**config.mk**
```make
export PLATFORM = asap7
export DESIGN_NAME = jtdd2_snd_cmd
export DESIGN_NICKNAME = d
export VERILOG_FILES = /design/src/rtl/jtdd2_snd_cmd_pkg.sv /design/src/rtl/jtdd2_cmd_fifo.sv /design/src/rtl/jtdd2_snd_cmd.sv
export SDC_FILE = /design/constraint.sdc
export NUM_CORES = 1
export LEC_CHECK = 0
export BUFFER_PORTS_ARGS = -buffer_cell BUFx2_ASAP7_75t_R
export CORE_AREA = 1 1 9.3 9.5
export CORNER = BC
export CTS_BUF_LIST = BUFx8_ASAP7_75t_R
export DETAILED_ROUTE_END_ITERATION = 16
export DIE_AREA = 0 0 10.3 10.5
export GPL_ROUTABILITY_DRIVEN = 0
export GPL_TIMING_DRIVEN = 0
export PLACE_DENSITY = 0.9
export SYNTH_ARGS = -nofsm -noshare
export SYNTH_HDL_FRONTEND = slang
export SYNTH_SLANG_ARGS = --single-unit
```
**constraint.sdc**
```tcl
# times in ps, capacitances in fF
create_clock -name clk -period 450 [get_ports clk]
set_clock_uncertainty 10 [all_clocks]
set_input_delay 112.5 -clock clk [delete_from_list [all_inputs] [get_ports clk]]
set_output_delay 112.5 -clock clk [all_outputs]
set_load 2 [all_outputs]
```
**src/rtl/jtdd2_snd_cmd_pkg.sv**
```systemverilog
// Shared types and constants for the main-to-sound command channel.
// The FSM encoding and the GAP counter width live here.
package jtdd2_snd_cmd_pkg;

    typedef enum logic [1:0] {
        StIdle   = 2'd0,
        StLoad   = 2'd1,
        StAssert = 2'd2,
        StGap    = 2'd3
    } snd_state_e;

    localparam int unsigned GAP_DEFAULT = 16;

    // GAP counter width: clog2(GAP), never narrower than one bit
    function automatic int unsigned gap_cnt_width(input int unsigned gap);
        return (gap < 2) ? 1 : unsigned'($clog2(gap));
    endfunction

    localparam int unsigned GAP_CW_DEFAULT = gap_cnt_width(GAP_DEFAULT);

endpackage

```
**src/rtl/jtdd2_cmd_fifo.sv**
```systemverilog
// Command byte FIFO: storage, pointers, occupancy and the sticky overflow flag.
// head always shows the entry at the read pointer.
module jtdd2_cmd_fifo #(
    parameter int unsigned AW = 2
) (
    input  logic          clk,
    input  logic          rst,
    input  logic          push,
    input  logic          pop,
    input  logic [7:0]    din,
    input  logic          ovf_clr,
    output logic [7:0]    head,
    output logic          full,
    output logic          empty,
    output logic [AW:0]   level,
    output logic          ovf
);
    localparam int unsigned DEPTH = 1 << AW;

    logic [7:0]    mem [DEPTH];
    logic [AW-1:0] wr_ptr_q, wr_ptr_d;
    logic [AW-1:0] rd_ptr_q, rd_ptr_d;
    logic [AW:0]   level_q, level_d;
    logic          ovf_q, ovf_d;
    logic          push_ok, pop_ok;

    assign full  = (level_q == (AW+1)'(DEPTH));
    assign empty = (level_q == '0);
    assign level = level_q;
    assign ovf   = ovf_q;
    assign head  = mem[rd_ptr_q];

    assign pop_ok  = pop & ~empty;
    // A same-cycle pop frees the slot, so a write into a full FIFO is accepted
    assign push_ok = push & (~full | pop_ok);

    always_comb begin
        wr_ptr_d = wr_ptr_q;
        rd_ptr_d = rd_ptr_q;
        level_d  = level_q;
        ovf_d    = ovf_q;
        if (push_ok) wr_ptr_d = wr_ptr_q + 1'b1;
        if (pop_ok)  rd_ptr_d = rd_ptr_q + 1'b1;
        if (push_ok && !pop_ok)      level_d = level_q + 1'b1;
        else if (!push_ok && pop_ok) level_d = level_q - 1'b1;
        if (ovf_clr)                 ovf_d = 1'b0;
        else if (push && !push_ok)   ovf_d = 1'b1;
    end

    always_ff @(posedge clk) begin
        if (push_ok) mem[wr_ptr_q] <= din;
    end

    always_ff @(posedge clk) begin
        if (rst) begin
            wr_ptr_q <= '0;
            rd_ptr_q <= '0;
            level_q  <= '0;
            ovf_q    <= 1'b0;
        end else begin
            wr_ptr_q <= wr_ptr_d;
            rd_ptr_q <= rd_ptr_d;
            level_q  <= level_d;
            ovf_q    <= ovf_d;
        end
    end

endmodule

```
**src/rtl/jtdd2_snd_cmd.sv**
```systemverilog
// Main-CPU to sound-CPU command channel: FIFO-buffered commands presented one at a
// time on snd_latch, each announced by a fresh rising edge on snd_irq.
module jtdd2_snd_cmd
    import jtdd2_snd_cmd_pkg::*;
#(
    parameter int unsigned AW  = 2,
    parameter int unsigned GAP = GAP_DEFAULT
) (
    input  logic          clk,
    input  logic          rst,
    input  logic          main_wr,
    input  logic [7:0]    main_din,
    input  logic          ovf_clr,
    input  logic          snd_rd,
    output logic [7:0]    snd_latch,
    output logic          snd_irq,
    output logic          full,
    output logic          empty,
    output logic [AW:0]   level,
    output logic          ovf
);
    localparam int unsigned CW = gap_cnt_width(GAP);

    snd_state_e    state_q, state_d;
    logic [CW-1:0] cnt_q, cnt_d;
    logic [7:0]    latch_q, latch_d;
    logic          irq_q, irq_d;
    logic          rd_l_q;
    logic          rd_fall;
    logic          pop;
    logic [7:0]    head;

    jtdd2_cmd_fifo #(
        .AW (AW)
    ) u_fifo (
        .clk     (clk),
        .rst     (rst),
        .push    (main_wr),
        .pop     (pop),
        .din     (main_din),
        .ovf_clr (ovf_clr),
        .head    (head),
        .full    (full),
        .empty   (empty),
        .level   (level),
        .ovf     (ovf)
    );

    assign rd_fall   = rd_l_q & ~snd_rd;
    assign snd_latch = latch_q;
    assign snd_irq   = irq_q;

    always_comb begin
        state_d = state_q;
        cnt_d   = cnt_q;
        latch_d = latch_q;
        irq_d   = 1'b0;
        pop     = 1'b0;
        unique case (state_q)
            StIdle: begin
                if (!empty) state_d = StLoad;
            end
            StLoad: begin
                latch_d = head;
                state_d = StAssert;
            end
            StAssert: begin
                if (rd_fall) begin
                    pop = 1'b1;
                    // A write in the pop cycle is always accepted, so it keeps the FIFO busy
                    if (level != (AW+1)'(1) || main_wr) begin
                        state_d = StGap;
                        cnt_d   = CW'(GAP - 1);
                    end else begin
                        state_d = StIdle;
                    end
                end else begin
                    irq_d = 1'b1;
                end
            end
            StGap: begin
                if (cnt_q == '0) state_d = StLoad;
                else             cnt_d   = cnt_q - 1'b1;
            end
            default: state_d = StIdle;
        endcase
    end

    always_ff @(posedge clk) begin
        if (rst) begin
            state_q <= StIdle;
            cnt_q   <= '0;
            latch_q <= 8'h00;
            irq_q   <= 1'b0;
            rd_l_q  <= 1'b0;
        end else begin
            state_q <= state_d;
            cnt_q   <= cnt_d;
            latch_q <= latch_d;
            irq_q   <= irq_d;
            rd_l_q  <= snd_rd;
        end
    end

endmodule

```
Yosys cells after proc, flatten, opt, wreduce, memory -nomap -nowiden
Memories as Yosys holds them, arrays and structs flattened. A register that Yosys moved wholly into a read port is not among the register bits.
Index checks and enable logic that the tools add are counted.
{"block": "totals", "register_bits": 16, "latchBits": 0, "ramBits": 32, "mem_bits_ro": 0, "input_bits": 13, "output_inout_bits": 15, "word_cells": 63, "n_memories": 1}
{"block": "op_classes", "addsub": 5, "mul": 0, "div_mod_pow": 0, "magnitude_cmp": 0, "eq_ne": 10, "shifts": 0, "mux": 16, "bitwise": 8, "reduce_logical": 15}
{"memory": "u_fifo.mem", "depth": 4, "word_bits": 8, "read_ports": 1, "rd_clocked_by_memory_dff": 1, "wr": 1, "line_no": "jtdd2_cmd_fifo.sv:20", "text": "logic [7:0] mem [DEPTH];"}
{"op": "4-bit 2-to-1 mux", "n": 3}
{"op": "2-bit inequality test, second input constant", "n": 5}
{"op": "2-bit 2-to-1 mux", "n": 4}
{"op": "2-bit case mux with 4 select lines", "n": 1}
{"op": "4-bit case mux with 2 select lines", "n": 1}
{"op": "3-bit 2-to-1 mux", "n": 2}
{"op": "1-bit 2-to-1 mux", "n": 5}
{"op": "2-bit by 1-bit adder with 2-bit output, second input constant", "n": 2}
{"op": "2-bit == test, second input constant", "n": 2}
{"op": "4-bit logical NOT", "n": 1}
{"op": "1-bit inverter", "n": 4}
{"op": "4-bit AND reduction", "n": 1}
{"op": "2-bit nonzero test", "n": 2}
{"op": "2-bit OR reduction", "n": 2}
{"op": "4-bit by 1-bit subtractor with 4-bit output, second input constant", "n": 1}
{"op": "3-bit by 1-bit adder with 3-bit output, second input constant", "n": 1}
{"op": "1-bit bitwise AND", "n": 3}
{"op": "3-bit == test, second input constant", "n": 1}
{"op": "1-bit logical AND", "n": 3}
{"op": "3-bit logical NOT", "n": 1}
{"op": "3-bit by 1-bit inequality test with 1-bit output, second input constant", "n": 1}
{"op": "3-bit AND reduction", "n": 1}
{"op": "3-bit by 1-bit subtractor with 3-bit output, second input constant", "n": 1}
{"op": "2-bit by 1-bit == test with 1-bit output, second input constant", "n": 1}
{"op": "other kinds (4)", "n": 5}

Depth between registers and ports, before layout
{"block": "logic_depth", "word_depth": 11, "ltp_mapped": 9, "ltp_nobuf": 5}

Cells and area by module
A second synthesis with hierarchy kept.
{"block": "unflattened", "cells_unflattened": 330, "hier_area_um2": 41.174}
{"mod": "jtdd2_cmd_fifo", "n_inst": 1, "cells_each": 243, "area_each_um2": 30.283, "seq_area_each_um2": 12.247}
{"mod": "jtdd2_snd_cmd", "n_inst": 1, "cells_each": 87, "area_each_um2": 10.891, "seq_area_each_um2": 4.666}

Worst setup path before layout
OpenSTA, ideal clock, no wires.
{"block": "synth_path", "kind": "input-to-reg", "startpoint": "input port snd_rd", "endpoint": "memory u_fifo.mem[3][6]", "setup_ps": 15.0, "arrival_ps": 228.1, "t_required_ps": 425.0, "setup_slack_ps": 196.9, "path_stages": 7, "n_path_buf": 3, "path_cell_list": "OR4x1 > BUFx6f > AO211x2 > BUFx6f > BUFx12f > NAND2x2 > OA21x2"}
{"block": "synth_between", "elab_chain_len": 9}
{"item": "from (decl)", "line_no": "jtdd2_snd_cmd.sv:14", "text": "input logic snd_rd,"}
{"item": "1-bit inverter", "line_no": "jtdd2_snd_cmd.sv:49", "text": "assign rd_fall = rd_l_q & ~snd_rd;"}
{"item": "1-bit bitwise AND", "line_no": "jtdd2_snd_cmd.sv:49"}
{"item": "1-bit 2-to-1 mux", "line_no": "jtdd2_snd_cmd.sv:68", "text": "if (rd_fall) begin"}
{"item": "1-bit 2-to-1 mux", "line_no": "jtdd2_snd_cmd.sv:59", "text": "unique case (state_q)"}
{"item": "1-bit bitwise AND", "line_no": "jtdd2_cmd_fifo.sv:33", "text": "assign pop_ok = pop & ~empty;"}
{"item": "1-bit OR", "line_no": "jtdd2_cmd_fifo.sv:35", "text": "assign push_ok = push & (~full | pop_ok);"}
{"item": "1-bit bitwise AND", "line_no": "jtdd2_cmd_fifo.sv:35"}
{"item": "1-bit 2-to-1 mux", "line_no": "jtdd2_cmd_fifo.sv:51", "text": "if (push_ok) mem[wr_ptr_q] <= din;"}
{"item": "1-bit 2-to-1 mux (not written as such)", "line_no": "jtdd2_cmd_fifo.sv:51"}
{"item": "to (decl)", "line_no": "jtdd2_cmd_fifo.sv:20"}
No other way between the ends.

Worst setup path after layout
{"block": "layout_path", "startpoint": "register u_fifo.level_q[2], in the netlist u_fifo.level[2]", "endpoint": "output port full"}
{"block": "layout_between", "elab_chain_len": 1}
{"item": "from (decl)", "line_no": "jtdd2_cmd_fifo.sv:23", "text": "logic [AW:0] level_q, level_d;"}
{"item": "from (signal assigned)", "line_no": "jtdd2_cmd_fifo.sv:63", "text": "level_q <= level_d;"}
{"item": "3-bit == test", "line_no": "jtdd2_cmd_fifo.sv:27", "text": "assign full = (level_q == (AW+1)'(DEPTH));"}
{"item": "to (decl)", "line_no": "jtdd2_snd_cmd.sv:17", "text": "output logic full,"}
No other way between the ends.

==> metrics.txt <==
nets 350; DP Worst Slack 171 ps; Slew Viols, Final 0; DP HPWL 484 microns; Detailed Routing Iterations Pass 1 4; WL per Instance approximately 1.6 microns; post-route cell area ~45 sq um; HP Class flip-flop to flip-flop; share of post-route cells with drive strength above 1 37.9%; element type at the critical path end output port; CTS Buffer Depth 2; CTS Buf Count 5; Synth Net Count around 320; CP max FO 7; Root Driver BUFx8; crit path capture full; Die Wd between 10 and 15 microns; r2r startpoint u_fifo.level[2]$_SDFFE_PP0P_; Tmin final roughly 290 ps; Synth async-reset ratio 0%; max cap viols 0; max_slew headroom 82.0%; I/O pin count 28; vias in the first global route 2561; pin count of the biggest net entering global routing 20; Critical Path RT ~330 ps; startpoint class of the critical path flip-flop; Post-Syn Instances about 310; DRT iter0 DRCs 37; status finished, final reports clean; Worst-path clk slew approximately 17 ps; Setup Crit Path Kind flip-flop to output port; worst reg2reg endpoint u_fifo.wr_ptr_q[1]$_SDFFE_PP0P_; Seq/Total Area, Yosys between 40% and 50%; Logic pwr share between 20% and 30%; main flop type after synthesis DFFHQNx1; Worst Tran Pin Value roughly 57 ps; Clk pwr share 23.0%; Pint 0.394 mW; Avg Synthesized Cell Area between 0.1 and 0.15 sq um; postcts setup bufs 0; initial core utilization 58.0%; share of power burned in registers 51.6%; synthesis-to-layout area growth 12.6%; VDD IR max approximately 3.5 mV; YS warnings 1; most common cell after layout, fill and taps aside DFFHQNx1; CTS HTree Levels 2; setup violators final 0; Pleak about 29 nW; global-route usage over all layers just under 8%; switching share of power 28.4%; final hold vios 0; row count 31; GRT overflow 0; fmax 3.47 GHz; Antenna diodes 0; Die Ht about 11 microns; commonest cells after routing, fill and taps aside DFFHQNx1 (56), NAND2x1 (55), BUFx2 (37); distinct cell type count after synthesis 31; # hold bufs at CTS 0; CP arrival 166 ps; worst skew pair latency approximately 39 ps; via count ~2600; setup ws final roughly 160 ps; Vias/cell ~6.4; global-route wire length before repair roughly 1.1 mm; Die Area 108 sq um; PwrDens ~12000 nW/um^2; total routed wirelength roughly 650 microns; crit share post-route roughly 64%; Critical Path Source u_fifo.level[2]$_SDFFE_PP0P_; Placeable Area around 69 sq um; R2R depth 7; CTS tree done; net switching power around 0.16 mW; post-route ant nets 0; post_cts resized 0; drc violations 0; CTS sink cnt 56; #FFs+latches synth 56; Mapped Area 40.1 sq um; placed inst area 43.7 sq um; FF-to-FF setup slack between 200 and 250 ps; # port buffers 25; RSZ-0062 raised after global routing no; setup TNS 0 ps
[worst max-delay path, cell delays in order (launching register included)]
cell and delay (ps):
DFFHQNx1 59, INVx4 12, AND3x1 21, BUFx6f 16, BUFx2 15
[cell type report]
class / instances / area, sq um
plain buffers: 21 / 2.25
well taps: 62 / 1.81
clock buffers: 5 / 0.875
flip-flops and latches: 56 / 16.3
multi-input cells: 192 / 19.8
fillers: 342 / 24.0
repair buffers: 25 / 1.82
inverters: 36 / 1.68
clock inverters: 3 / 0.525
[worst min path at each step]
stage	start	endpoint	slack, ps	cells past startpoint
after floorplan	u_fifo.mem[2][5]$_DFFE_PP_	u_fifo.mem[2][5]$_DFFE_PP_	34	2
after global placement	u_fifo.mem[3][0]$_DFFE_PP_	u_fifo.mem[3][0]$_DFFE_PP_	35	2
after detailed placement	u_fifo.mem[2][0]$_DFFE_PP_	u_fifo.mem[2][0]$_DFFE_PP_	35	2
after CTS	u_fifo.mem[2][3]$_DFFE_PP_	u_fifo.mem[2][3]$_DFFE_PP_	36	2
after global routing	u_fifo.mem[2][0]$_DFFE_PP_	u_fifo.mem[2][0]$_DFFE_PP_	37	2
final	u_fifo.mem[2][3]$_DFFE_PP_	u_fifo.mem[2][3]$_DFFE_PP_	35	2
[per-stage QoR]
stage / hold slack [ps] / std cells / utilization, % / power (mW)
after floorplan: 33.9 / 305 / - / 0.413
after global placement: 35.0 / 392 / 63.2 / 0.428
after detailed placement: 34.8 / 392 / 63.2 / 0.430
after CTS: 35.5 / 400 / 65.2 / 0.551
after global routing: 37.0 / 400 / 65.2 / 0.566
final: 35.3 / 400 / 65.2 / 0.551
[per-layer routing]
metal / wire (microns) / track usage (%) / up-vias / share of wire [%]
M7: 0 / 0 / - / 0
M6: 0 / 0 / 0 / 0
M5: 17 / 1.99 / 0 / 2.6
M4: 54 / 2.28 / 25 / 8.3
M3: 334 / 16.5 / 97 / 51
M2: 247 / 17.0 / 1377 / 38
M1: - / - / 1075 / -
[flip-flops by register name, summed over array words and instances, names as in the netlist]
name             flops
cnt_q                4
rd_l_q               1
snd_irq              1
snd_latch            8
state_q              2
u_fifo.level         3
u_fifo.mem          32
u_fifo.ovf           1
u_fifo.rd_ptr_q      2
u_fifo.wr_ptr_q      2
[power by group through the flow]
stage	clock network (mW)	registers [mW]	logic (mW)
finish	0.126	0.284	0.140
global route	0.131	0.287	0.147
CTS	0.126	0.284	0.140
detailed placement	0	0.291	0.140
global placement	0	0.290	0.138
floorplan	0	0.288	0.125
[cells by family (layout without fill, tap and decap cells)]
kind of cell	Yosys count	after routing	share of synthesized area [%]
and+or+nand+nor	104	104	23.2
DFF	56	56	40.7
buffers and inverters	57	90	9.79
AOI/OAI and AO/OA	81	81	23.5
xor gates and xnor gates	7	7	2.80
[cells in the mapped netlist (3+ instances only)]
master	n	share of area (%)
OA21x2	34	8.7
BUFx2	12	2.2
OA211x2	18	5.2
AOI221x1	3	1.5
BUFx6f	7	2.5
OR3x1	15	3.3
DFFHQNx1	56	41
NAND2x1	55	12
AND2x2	4	0.87
INVx1	33	3.6
NOR2x1	5	1.1
AND3x1	16	3.5
AOI21x1	3	0.87
XOR2x2	4	1.6
AO211x2	4	2.3
OAI21x1	4	1.2
AO21x1	12	2.6
XNOR2x2	3	1.2
(Power assumes the default switching activity.)
